--- config.mk ---
export PLATFORM = asap7
export DESIGN_NAME = ram_ctrl_param
export DESIGN_NICKNAME = d
export VERILOG_FILES = /design/src/rtl/ram_ctrl_param.sv
export SDC_FILE = /design/constraint.sdc
export NUM_CORES = 1
export LEC_CHECK = 0
export BUFFER_PORTS_ARGS = -buffer_cell BUFx2_ASAP7_75t_R
export CORE_ASPECT_RATIO = 0.8
export CORE_MARGIN = 1.2
export CORE_UTILIZATION = 60
export CORNER = TC
export DETAILED_ROUTE_END_ITERATION = 6
export PLACE_DENSITY = 0.82
export SLEW_MARGIN = 20
export SYNTH_ARGS = -nofsm -noshare
export SYNTH_HDL_FRONTEND = slang
export SYNTH_SLANG_ARGS = --single-unit
export TNS_END_PERCENT = 50
--- constraint.sdc ---
# times in ps, capacitances in fF
create_clock -name sys_clk -period 585 [get_ports sys_clk]
set_input_delay 117 -clock sys_clk [delete_from_list [all_inputs] [get_ports sys_clk]]
set_output_delay 117 -clock sys_clk [all_outputs]
set_load 0.5 [all_outputs]
--- src/rtl/ram_ctrl_param.sv ---
// rtl/ram_ctrl_param.sv - single-port RAM sequencer: pattern fill on write request, paced looping sweep on read request
module ram_ctrl_param #(
    parameter int          DATA_W     = 8,
    parameter int          ADDR_W     = 8,
    parameter int          DEPTH      = 256,
    parameter logic [23:0] CNT_MAX    = 24'd9_999_999,
    parameter int          READ_LOOPS = 0
) (
    input  logic              sys_clk,
    input  logic              sys_rst,
    input  logic              wr_flag,
    input  logic              rd_flag,
    input  logic [1:0]        pat_sel,
    input  logic [DATA_W-1:0] seed,
    output logic              wr_en,
    output logic              rd_en,
    output logic [ADDR_W-1:0] addr,
    output logic [DATA_W-1:0] wr_data,
    output logic              busy,
    output logic              done
);

    localparam int                 LOOP_W    = 16;
    localparam logic [ADDR_W-1:0]  LAST_ADDR = ADDR_W'(DEPTH - 1);
    localparam logic [LOOP_W-1:0]  LOOPS     = LOOP_W'(READ_LOOPS);

    typedef enum logic [1:0] {
        IDLE  = 2'd0,
        WRITE = 2'd1,
        READ  = 2'd2
    } state_t;

    state_t              state_q, state_d;
    logic                wr_en_q, wr_en_d;
    logic                rd_en_q, rd_en_d;
    logic [ADDR_W-1:0]   addr_q, addr_d;
    logic [DATA_W-1:0]   wr_data_q, wr_data_d;
    logic                busy_q, busy_d;
    logic                done_q, done_d;
    logic [23:0]         cnt_q, cnt_d;
    logic [LOOP_W-1:0]   loop_q, loop_d;
    logic [1:0]          pat_q, pat_d;
    logic [DATA_W-1:0]   seed_q, seed_d;
    logic                start_wr, start_rd;
    logic [ADDR_W-1:0]   addr_inc;
    logic [LOOP_W-1:0]   loop_inc;

    // Address is zero-extended or truncated to the word width before use.
    function automatic logic [DATA_W-1:0] pattern(input logic [1:0]        sel,
                                                  input logic [DATA_W-1:0] s,
                                                  input logic [ADDR_W-1:0] a);
        logic [DATA_W-1:0] av;
        av = DATA_W'(a);
        case (sel)
            2'd0:    pattern = av;
            2'd1:    pattern = ~av;
            2'd2:    pattern = s;
            default: pattern = s + av;
        endcase
    endfunction

    always_comb begin
        state_d   = state_q;
        wr_en_d   = 1'b0;
        rd_en_d   = 1'b0;
        addr_d    = '0;
        wr_data_d = '0;
        done_d    = 1'b0;
        cnt_d     = cnt_q;
        loop_d    = loop_q;
        pat_d     = pat_q;
        seed_d    = seed_q;
        start_wr  = 1'b0;
        start_rd  = 1'b0;
        addr_inc  = addr_q + ADDR_W'(1);
        loop_inc  = loop_q + LOOP_W'(1);

        case (state_q)
            IDLE: begin
                if (wr_flag) begin
                    start_wr = 1'b1;
                end else if (rd_flag) begin
                    start_rd = 1'b1;
                end
            end
            WRITE: begin
                if (addr_q == LAST_ADDR) begin
                    state_d = IDLE;
                    done_d  = 1'b1;
                end else begin
                    wr_en_d   = 1'b1;
                    addr_d    = addr_inc;
                    wr_data_d = pattern(pat_q, seed_q, addr_inc);
                end
            end
            READ: begin
                if (wr_flag) begin
                    start_wr = 1'b1;
                end else if (rd_flag) begin
                    start_rd = 1'b1;
                end else begin
                    rd_en_d = 1'b1;
                    addr_d  = addr_q;
                    if (cnt_q == CNT_MAX) begin
                        cnt_d = '0;
                        if (addr_q == LAST_ADDR) begin
                            addr_d = '0;
                            loop_d = loop_inc;
                            // Zero loops means sweep until aborted.
                            if (READ_LOOPS != 0 && loop_inc == LOOPS) begin
                                state_d = IDLE;
                                rd_en_d = 1'b0;
                                done_d  = 1'b1;
                            end
                        end else begin
                            addr_d = addr_inc;
                        end
                    end else begin
                        cnt_d = cnt_q + 24'd1;
                    end
                end
            end
            default: state_d = IDLE;
        endcase

        if (start_wr) begin
            state_d   = WRITE;
            wr_en_d   = 1'b1;
            rd_en_d   = 1'b0;
            addr_d    = '0;
            wr_data_d = pattern(pat_sel, seed, '0);
            pat_d     = pat_sel;
            seed_d    = seed;
        end
        if (start_rd) begin
            state_d = READ;
            rd_en_d = 1'b1;
            addr_d  = '0;
            cnt_d   = '0;
            loop_d  = '0;
        end

        busy_d = (state_d != IDLE);
    end

    always_ff @(posedge sys_clk) begin
        if (sys_rst) begin
            state_q   <= IDLE;
            wr_en_q   <= 1'b0;
            rd_en_q   <= 1'b0;
            addr_q    <= '0;
            wr_data_q <= '0;
            busy_q    <= 1'b0;
            done_q    <= 1'b0;
            cnt_q     <= '0;
            loop_q    <= '0;
            pat_q     <= '0;
            seed_q    <= '0;
        end else begin
            state_q   <= state_d;
            wr_en_q   <= wr_en_d;
            rd_en_q   <= rd_en_d;
            addr_q    <= addr_d;
            wr_data_q <= wr_data_d;
            busy_q    <= busy_d;
            done_q    <= done_d;
            cnt_q     <= cnt_d;
            loop_q    <= loop_d;
            pat_q     <= pat_d;
            seed_q    <= seed_d;
        end
    end

    assign wr_en   = wr_en_q;
    assign rd_en   = rd_en_q;
    assign addr    = addr_q;
    assign wr_data = wr_data_q;
    assign busy    = busy_q;
    assign done    = done_q;

endmodule

Yosys cells after proc, flatten, opt, wreduce, memory -nomap -nowiden
Index checks and enable logic that the tools add are counted.

Register bits after elaboration: 56. Word-level logic and storage cells: 63. Output and inout port bits: 20.

Reductions and logical operators: 9. Eq/ne operators: 8. Multiplexer cells: 29. Bitwise gates (word level): 4. Add/sub/neg operators: 3.

Operators with widths (count): 8-bit two-way mux (7); 8-bit one-hot mux with 2 select lines (2); 24-bit by 1-bit adder with 24-bit output, second input constant (1); 24-bit == test, second input constant (1); 24-bit two-way mux (1); 8-bit one-hot mux with 3 select lines (1); 1-bit two-way mux (14); 8-bit by 1-bit adder with 8-bit output, second input constant (1); 8-bit adder (1); 8-bit == test, second input constant (1); 8-bit NOT (1); 2-bit by 1-bit == test with 1-bit output, second input constant (3); 2-bit zero test (3); 2-bit two-way mux (3); 2-bit OR reduction (3); 2-bit == test, second input constant (2); 4-bit inequality test, second input constant (1); 2-bit one-hot mux with 2 select lines (1); 1-bit NOT (3); 3-bit AND reduction (1); 3-bit OR reduction (1); 2-bit nonzero test (1).

Logic depth before layout (Yosys ltp)
Gate-level depths: netlist of run 1.

Word-level depth: 6. Gate-level depth with buffers: 10. Gate-level depth less buffers: 10.

Least setup slack after synthesis of run 1
No wires, ideal clock.

Path type: register to register. Start: register addr_q[0] (netlist: addr[0]). End: register wr_data_q[5] (netlist: wr_data[5]). Required time: 578.2 ps. Data arrival time: 403.0 ps. Library setup time: 6.8 ps. Cell stages (with the launch flop): 10. Setup slack: 175.2 ps. Cells stage by stage: DFFHQNx1 > BUFx2 > XNOR2x2 > FAx1 > FAx1 > MAJx2 > MAJx2 > AND4x1 > OR4x1 > AO222x2.

Word-level cells in the longest chain between the ends: 6. Elaborated cells on any way between the ends: 8.

Ends and longest elaborated chain: start, declared (line 36) `logic [ADDR_W-1:0] addr_q, addr_d;`; start signal, assigned (line 163) `addr_q <= addr_d;`; 8-bit by 1-bit adder with 8-bit output (line 75) `addr_inc = addr_q + ADDR_W'(1);`; 8-bit adder / 8-bit NOT (equally long branches) (line 58, 56); 8-bit one-hot mux with 3 select lines (line 54) `case (sel)`; 8-bit two-way mux (*) (line 87) `if (addr_q == LAST_ADDR) begin`; 8-bit two-way mux (*) (line 78) `case (state_q)`; 8-bit two-way mux (*) (line 126) `if (start_wr) begin`; end signal, assigned (line 164) `wr_data_q <= wr_data_d;`; end, declared (line 37) `logic [DATA_W-1:0] wr_data_q, wr_data_d;`.

Mark *: on every way between the ends. The rest lies on a longest branch, timed or not. A chain may end at the register's enable or synchronous reset.

Worst setup path after layout of run 1
Same ends and word-level chain as after synthesis.

==> results.ini, run 1 <==
[power_and_ir_drop]
total_power_mw=0.2180
ir_drop_mv=3.125
leakage_nw=46.65
p_per_area_nw_per_um2=4301

[setup_path]
crit_family=adder cells
worst-path-buf-inv=0
end_kind=register
crit_path_max_fanout=12
crit_type=reg2reg
required_ps=656
cp_slowest_stage_delay_ps=103
cp_slowest_cell=DFFHQNx1
worst_setup_path_start_kind=register
crit_arrival_ps=509
crit_chain=XNOR2x2 > FAx1 > FAx1 > MAJx2 > MAJx2 > AND4x1 > OR4x1 > AO222x2

[timing]
relSlewSlack=0.4154
hold_viol=0
tns_ps=0
timing.hold.ws_ps=66.04
fin_crit_ps=437.3
max_clock_freq_ghz=2.287
setup_viol=0
finalClockSkew_ps=8.631
fin_ws_ps=147.7
drv_slew=0
rsz0062_at_grt=no
worst_slew_pin_slew_ps=187.1
fin_crit_sh=0.7475

[routing]
drt-vias-per-instance=7.537
drc=0
drt-initial-drc-count=109
ant_nets=0
wl_per_cell_um=1.939
wl_um=884
dr_total_vias=3437
drtPass1Iterations=4

[flow_run]
maxCapViolCount=0

[hold_path]
hold_path.class=reg2reg

[layout]
antenna_cells=0
layout.nets=415
syn_to_final_growth_pct=6.659
drive_gt1_frac=0.3525
final_core_util=0.6784

[synth]
syn_avg_cell_area_um2=0.1244
synth_top_cells_by_area=DFFHQNx1, NAND2x1, AND3x1
synth.top_cell.area_share=0.3314
synth_seq_area_share=0.3314
syn-num-nets=398
synth.largest_area_cell=DFFHQNx1
synth_cell_type_count=35
ys_warn_count=1
syn-instance-count=382
netlist_area_um2=47.52
synth_seq_cells=54

[cts]
clockBufferDepth=2
htreeDepth=2
cts_sinks=54
cts_tree=built
cts_setup_buffers=0
cts_root_buf=BUFx2
cts_resized=0
worstSkewPairLatency_ps=64
cts_hold_buf=0
cts_buffers=5
cts.clk_slew.worst_paths_ps=57

[floorplan]
core_um2=74.71
placementRows=28
die_w_um=12.35
dieArea_um2=127.9
start_util=0.6360
io_pins=34
dieHeight_um=10.36

[placed_design]
dp_hpwl_um=660
io_buffers=33
dpl_worst_slack_ps=150.1
globalplace.congestion=0.5787

[global_routing]
gr-total-overflow=0
first_global_vias=3052
busiest_layer=M2
grt_pass1_wl_mm=1.448
m3_usage=0.1472
m2_usage=0.2286
grt_util_m4=0.02698
grt_usage=0.08581
grt_max_degree=22

[run_status]
status=completed

report_power, final:
group | internal, mW | total, mW | switching, mW | leakage (nW)
Sequential | 0.113 | 0.118 | 0.00554 | 11.9
Clock | 0.0282 | 0.0677 | 0.0395 | 1.34
Combinational | 0.0158 | 0.0321 | 0.0162 | 33.4
through the flow:
step	area [um^2]	cells
after detailed placement	49.66	448
after global placement	49.66	448
after floorplan	47.52	382
after global routing	50.68	456
final	50.68	456
after CTS	50.68	456
per-layer routing:
metal  wire, um  up-vias
M7            0        -
M2          362     1837
M1            -     1344
M4          114       21
M5           17        0
M3          389      235
M6            0        0
final timing paths:
check / start / endpoint / slack (ps) / cells past startpoint
setup / recovery: addr[0] / wr_data[5] / 148 / 8
setup reg to reg: addr[0] / wr_data[5] / 148 / 8
hold reg to reg: cnt_q[6] / cnt_q[6] / 66 / 2
hold / removal: cnt_q[6] / cnt_q[6] / 66 / 2
cells in the final DEF (no fill, tap or decap):
cell / synthesis / final
AND2x2: 22 / 22
AND3x1: 26 / 26
AND3x2: 1 / 1
AND4x1: 5 / 5
AND5x1: 4 / 4
AO21x1: 17 / 17
AO221x1: 2 / 2
AO222x2: 1 / 1
AO22x1: 1 / 1
AO32x1: 1 / 1
AOI21x1: 8 / 8
BUFx2: 16 / 38
BUFx24: 0 / 1
DFFHQNx1: 54 / 54
FAx1: 2 / 2
INVx1: 40 / 40
INVx4: 1 / 1
INVx5: 0 / 1
INVx6: 0 / 1
MAJx2: 5 / 5
NAND2x1: 29 / 29
NAND3x1: 1 / 1
NOR2x1: 13 / 13
NOR3x1: 3 / 3
OA211x2: 18 / 18
OA21x2: 18 / 18
OA22x2: 1 / 1
OA31x2: 2 / 2
OAI21x1: 14 / 14
OR2x2: 10 / 10
OR3x1: 20 / 20
OR4x1: 12 / 12
OR5x1: 6 / 6
XNOR2x1: 1 / 1
XNOR2x2: 13 / 13
XOR2x2: 8 / 8
Yosys cell counts, drive strengths merged:
| cell | count |
|---|---|
| OR5 | 6 |
| OAI21 | 14 |
| OR4 | 12 |
| DFFHQN | 54 |
| BUF | 23 |
| NAND2 | 29 |
| FA | 2 |
| OA31 | 2 |
| XOR2 | 8 |
| OA21 | 18 |
| OA211 | 18 |
| AO21 | 17 |
| AND3 | 27 |
| AO221 | 2 |
| XNOR2 | 14 |
| OA22 | 1 |
| NOR2 | 13 |
| MAJ | 5 |
| AND2 | 22 |
| AO32 | 1 |
| AND5 | 4 |
| AOI21 | 8 |
| NAND3 | 1 |
| OR3 | 20 |
| OR2 | 10 |
| AND4 | 5 |
| INV | 41 |
| NOR3 | 3 |
| AO22 | 1 |
| AO222 | 1 |
kinds of logic (layout without fill, tap and decap cells):
kind of cell | after synthesis | in the layout | synth area share
compound gates | 83 | 83 | 0.1955
fa+ha+maj | 7 | 7 | 0.02240
simple gates | 152 | 152 | 0.2976
buf+inv | 64 | 82 | 0.07855
flops | 54 | 54 | 0.3314
xor+xnor | 22 | 22 | 0.07456
final cells by class:
class	instances	area [um^2]
clock buffers	6	0.8019
clock inverters	2	0.2187
fillers	390	24.03
inverters	41	1.837
multi-input cells	264	28.04
flip-flops and latches	54	15.75
well taps	56	1.633
repair buffers	33	2.406
state kept, by name (all words and copies together) (netlist names):
register	cells
cnt_q	24
addr	8
seed_q	8
wr_data	8
pat_q	2
busy	1
done	1
state_q	1
wr_en	1
worst register-to-register path, stage delays in order (launching register included):
cell and delay, ps:
DFFHQNx1 103, XNOR2x2 55, FAx1 45, FAx1 54
MAJx2 45, MAJx2 39, AND4x1 25, OR4x1 38
AO222x2 42
(Power assumes the default switching activity.)
==> run 2, diff against run 1 <==
==> constraint.sdc (replaced) <==
# times in ps, capacitances in fF
create_clock -name sys_clk -period 450 [get_ports sys_clk]
set_input_delay 90 -clock sys_clk [delete_from_list [all_inputs] [get_ports sys_clk]]
set_output_delay 90 -clock sys_clk [all_outputs]
set_load 0.5 [all_outputs]
==> results.ini, run 2 (synthesis gave the netlist of run 1 again) <==
[setup_path]
crit_arrival_ps=457  ; was 509 ps
end_kind=register  ; unchanged
crit_family=adder cells  ; unchanged
r2r-end=wr_data[5]  ; unchanged
r2r_start=addr[0]  ; unchanged
cp_slowest_cell=DFFHQNx1  ; unchanged
crit_type=reg2reg  ; unchanged
crit_chain=BUFx3 > NAND2x1 > FAx1 > FAx1 > MAJx2 > MAJx2 > AND4x1 > OR4x1 > AO222x2  ; was XNOR2x2 > FAx1 > FAx1 > MAJx2 > MAJx2 > AND4x1 > OR4x1 > AO222x2
crit_cells=9  ; was 8
crit_path_max_fanout=11  ; was 12
worst-path-buf-inv=1  ; was 0
cp_slowest_stage_delay_ps=66  ; was 103 ps
crit_end=wr_data[5]  ; unchanged
worst_setup_path_start_kind=register  ; unchanged
required_ps=519  ; was 656 ps
reg2reg_depth=9  ; was 8
startpoint=addr[0]  ; unchanged
r2r_slack_ps=62  ; was 148 ps

[global_routing]
gr-total-overflow=0  ; unchanged
grt_usage=0.08799  ; was 0.08581
grt_pass1_wl_mm=1.472  ; was 1.448 mm
grt_max_degree=22  ; unchanged
first_global_vias=3083  ; was 3052

[cts]
htreeDepth=2  ; unchanged
cts_resized=0  ; unchanged
worstSkewPairLatency_ps=61  ; was 64 ps
cts_hold_buf=0  ; unchanged
cts_root_buf=BUFx2  ; unchanged
cts_buffers=5  ; unchanged
cts.clk_slew.worst_paths_ps=51  ; was 57 ps
cts_tree=built  ; unchanged
clockBufferDepth=2  ; unchanged
cts_sinks=54  ; unchanged
cts_setup_buffers=0  ; unchanged

[routing]
wl_m2_um=381  ; was 362 um
dr_wl_m3_um=400  ; was 389 um
ant_nets=0  ; unchanged
highest-signal-layer=M5  ; unchanged
wl_um=911  ; was 884 um
wl_m4_um=113  ; was 114 um
drt-vias-per-instance=7.492  ; was 7.537
drt-initial-drc-count=109  ; unchanged
wl_per_cell_um=1.968  ; was 1.939 um
drc=0  ; unchanged
dr_total_vias=3469  ; was 3437
drtPass1Iterations=4  ; unchanged

[run_status]
status=completed  ; unchanged

[layout]
regMostFlops=cnt_q  ; unchanged
syn_to_final_growth_pct=7.580  ; was 6.659%
final_cells=463  ; was 456
antenna_cells=0  ; unchanged
final_core_util=0.6842  ; was 0.6784
largest_register_ffs=24  ; unchanged
layout_common_cells=DFFHQNx1, INVx1, BUFx2  ; unchanged
layout.nets=422  ; was 415
drive_gt1_frac=0.3636  ; was 0.3525
final_common_cell=DFFHQNx1  ; unchanged

[power_and_ir_drop]
total_power_mw=0.2730  ; was 0.2180 mW
ir_drop_mv=2.798  ; was 3.125 mV
leakage_nw=47.57  ; was 46.65 nW
p_per_area_nw_per_um2=5341  ; was 4301 nW/um^2

[floorplan]
io_pins=34  ; unchanged
core_um2=74.71  ; unchanged
die_w_um=12.35  ; unchanged
dieArea_um2=127.9  ; unchanged
dieHeight_um=10.36  ; unchanged
placementRows=28  ; unchanged
start_util=0.6360  ; unchanged

[timing]
rsz0062_at_grt=no  ; unchanged
fin_crit_ps=388.3  ; was 437.3 ps
worst_slew_pin_slew_ps=124.9  ; was 187.1 ps
max_clock_freq_ghz=2.575  ; was 2.287 GHz
setup_viol=0  ; unchanged
relSlewSlack=0.6097  ; was 0.4154
drv_slew=0  ; unchanged
hold_viol=0  ; unchanged
fin_crit_sh=0.8629  ; was 0.7475
tns_ps=0  ; unchanged
finalClockSkew_ps=7.328  ; was 8.631 ps
fin_ws_ps=61.68  ; was 147.7 ps

[placed_design]
globalplace.congestion=0.6058  ; was 0.5787
dp.cells=455  ; was 448
io_buffers=33  ; unchanged
dp_hpwl_um=695.1  ; was 660 um
dpl_worst_slack_ps=64.63  ; was 150.1 ps

[hold_path]
hold_path.class=in2reg  ; was reg2reg

[flow_run]
maxCapViolCount=0  ; unchanged

==> run 2: area by class of cell <==
class	instances	area, um^2
multi-input combinational	264	28.04
fill	390	23.59
sequential	54	15.75
timing repair buffer	40	3.018
inverter	41	1.837
tap	56	1.633
clock buffer	7	0.7727
clock inverter	1	0.07290
==> run 2: through the flow <==
stage / cell area, um^2 / hold slack [ps]
floorplan: 47.52 / 63.89
global placement: 50.27 / 66.16
detailed placement: 50.27 / 65.85
CTS: 51.12 / 47.34
global route: 51.12 / 45.99
finish: 51.12 / 49.27
==> run 2: worst min-delay path by stage <==
stage	end	from	depth (start not counted)	slack (ps)
after CTS	wr_en	sys_rst	2	47
after detailed placement	cnt_q[6]	cnt_q[6]	2	66
after global routing	wr_en	sys_rst	2	46
final	wr_en	sys_rst	2	49
after floorplan	cnt_q[6]	cnt_q[6]	2	64
after global placement	cnt_q[6]	cnt_q[6]	2	66
==> run 2: power breakdown <==
group / total (mW) / internal [mW] / switching, mW / leakage (nW)
Clock: 0.0767 / 0.0309 / 0.0458 / 1.03
Sequential: 0.151 / 0.146 / 0.00470 / 11.9
Combinational: 0.0452 / 0.0212 / 0.0240 / 34.6
Total: 0.273 / 0.198 / 0.0745 / 47.6
==> run 2: per-layer routing <==
metal | up-vias | global-route usage
M7 | - | 0
M6 | 0 | 0
M5 | 0 | 0.01848
M4 | 23 | 0.02792
M3 | 238 | 0.1550
M2 | 1851 | 0.2285
M1 | 1357 | -
==> run 2: worst reg2reg max path: stages (launching register included) <==
cell,delay [ps]
DFFHQNx1,66
BUFx3,33
NAND2x1,16
FAx1,43
FAx1,54
MAJx2,44
MAJx2,38
AND4x1,24
OR4x1,37
AO222x2,41
==> run 3, diff against run 2 <==
--- a/config.mk
+++ b/config.mk
@@ -6,7 +6,6 @@
 export NUM_CORES = 1
 export LEC_CHECK = 0
 export BUFFER_PORTS_ARGS = -buffer_cell BUFx2_ASAP7_75t_R
-export CORE_ASPECT_RATIO = 0.8
 export CORE_MARGIN = 1.2
 export CORE_UTILIZATION = 60
 export CORNER = TC
==> results.ini, run 3 (synthesis gave the netlist of run 1 again) <==
[run_status]
status=completed  ; unchanged

[cts]
cts_resized=0  ; unchanged
cts_setup_buffers=0  ; unchanged
htreeDepth=2  ; unchanged
cts_tree=built  ; unchanged
cts_root_buf=BUFx2  ; unchanged
cts_buffers=5  ; unchanged
worstSkewPairLatency_ps=63  ; was 61 ps
cts_hold_buf=0  ; unchanged
cts_sinks=54  ; unchanged
cts.clk_slew.worst_paths_ps=56  ; was 51 ps
clockBufferDepth=2  ; unchanged

[placed_design]
dp_hpwl_um=659.2  ; was 695.1 um
globalplace.congestion=0.5854  ; was 0.6058
io_buffers=33  ; unchanged
dp.cells=463  ; was 455

[routing]
drt-vias-per-instance=7.304  ; was 7.492
dr_total_vias=3440  ; was 3469
dr_wl_m3_um=465  ; was 400 um
drtPass1Iterations=4  ; unchanged
wl_um=867  ; was 911 um
ant_nets=0  ; unchanged
drc=0  ; unchanged
highest-signal-layer=M5  ; unchanged
wl_per_cell_um=1.841  ; was 1.968 um
wl_m2_um=308  ; was 381 um
wl_m4_um=70  ; was 113 um
drt-initial-drc-count=80  ; was 109

[timing]
fin_crit_ps=395.2  ; was 388.3 ps
drv_slew=0  ; unchanged
hold_viol=0  ; unchanged
rsz0062_at_grt=no  ; unchanged
worst_slew_pin_slew_ps=121.5  ; was 124.9 ps
finalClockSkew_ps=7.305  ; was 7.328 ps
tns_ps=0  ; unchanged
setup_viol=0  ; unchanged
fin_crit_sh=0.8781  ; was 0.8629
relSlewSlack=0.6204  ; was 0.6097
timing.hold.ws_ps=45.25  ; was 49.27 ps
max_clock_freq_ghz=2.531  ; was 2.575 GHz

[setup_path]
crit_family=adder cells  ; unchanged
cp_slowest_stage_delay_ps=67  ; was 66 ps
cp_slowest_cell=DFFHQNx1  ; unchanged
crit_arrival_ps=460  ; was 457 ps
crit_chain=BUFx3 > NAND2x1 > FAx1 > FAx1 > MAJx2 > MAJx2 > AND4x1 > OR4x1 > AO222x2  ; unchanged
end_kind=register  ; unchanged
required_ps=514  ; was 519 ps
crit_type=reg2reg  ; unchanged
worst-path-buf-inv=1  ; unchanged
worst_setup_path_start_kind=register  ; unchanged
crit_path_max_fanout=11  ; unchanged

[layout]
syn_to_final_growth_pct=8.868  ; was 7.580%
largest_register_ffs=24  ; unchanged
regMostFlops=cnt_q  ; unchanged
final.fill_count=413  ; was 390
final_cells=471  ; was 463
layout_common_cells=DFFHQNx1, INVx1, BUFx2  ; unchanged
layout.nets=422  ; unchanged
antenna_cells=0  ; unchanged
drive_gt1_frac=0.3636  ; unchanged
final_common_cell=DFFHQNx1  ; unchanged

[floorplan]
start_util=0.6210  ; was 0.6360
dieHeight_um=11.30  ; was 10.36 um
placementRows=32  ; was 28
core_um2=76.52  ; was 74.71 um^2
io_pins=34  ; unchanged
die_w_um=11.30  ; was 12.35 um
dieArea_um2=127.7  ; was 127.9 um^2

[global_routing]
grt_usage=0.08433  ; was 0.08799
gr-total-overflow=0  ; unchanged
grt_pass1_wl_mm=1.402  ; was 1.472 mm
first_global_vias=3145  ; was 3083
grt_max_degree=21  ; was 22

[power_and_ir_drop]
leakage_nw=47.84  ; was 47.57 nW
p_per_area_nw_per_um2=5501  ; was 5341 nW/um^2
ir_drop_mv=1.806  ; was 2.798 mV

[flow_run]
maxCapViolCount=0  ; unchanged

[hold_path]
hold_path.class=in2reg  ; unchanged

## run 3: cell types whose count changed in the layout (fill, tap and decap cells not counted)
cell and change:
CKINVDCx6p67 +1, BUFx10 -2, BUFx24 +1
## run 3: area by class of cell
type,instances,area [um^2],area share
multi-input cells,264,28.04,0.5420
flip-flops and latches,54,15.75,0.3044
repair buffers,40,3.018,0.05834
well taps,64,1.866,0.03608
inverters,41,1.837,0.03551
clock buffers,6,0.8019,0.01550
clock inverters,2,0.4228,0.008174
## run 3: final timing paths
| check | start | to | slack, ps | cells after the start |
|---|---|---|---|---|
| hold / removal | sys_rst | wr_en | 45 | 2 |
| setup / recovery | addr[0] | wr_data[5] | 55 | 9 |
| hold reg to reg | cnt_q[6] | cnt_q[6] | 66 | 2 |
| setup reg to reg | addr[0] | wr_data[5] | 55 | 9 |
## run 3: power breakdown
group | internal, mW | switching [mW] | leakage, nW
Clock | 0.0367 | 0.0517 | 1.31
Combinational | 0.0211 | 0.0236 | 34.6
Sequential | 0.146 | 0.00481 | 11.9
## run 3: worst reg2reg max path, delay by kind of cell (launching register included)
family | cells | stage delay [ps]
fa+ha+maj | 4 | 181
compound gates | 1 | 41
buf+inv | 1 | 33
simple gates | 3 | 76
flops | 1 | 67
## run 3: stage by stage
step	util	area, um^2	setup slack [ps]	power (mW)
floorplan	-	47.52	40.20	0.1945
global placement	0.6601	50.51	69.55	0.2017
detailed placement	0.6601	50.51	62.48	0.2021
CTS	0.6761	51.73	55.99	0.2849
global route	0.6761	51.73	38.80	0.2911
finish	0.6761	51.73	54.84	0.2846
## run 3: per-layer routing
metal | vias to the layer above | track usage
M1 | 1357 | -
M7 | - | 0
M6 | 0 | 0
M3 | 165 | 0.1910
M4 | 22 | 0.02087
M2 | 1896 | 0.1720
M5 | 0 | 0.02096
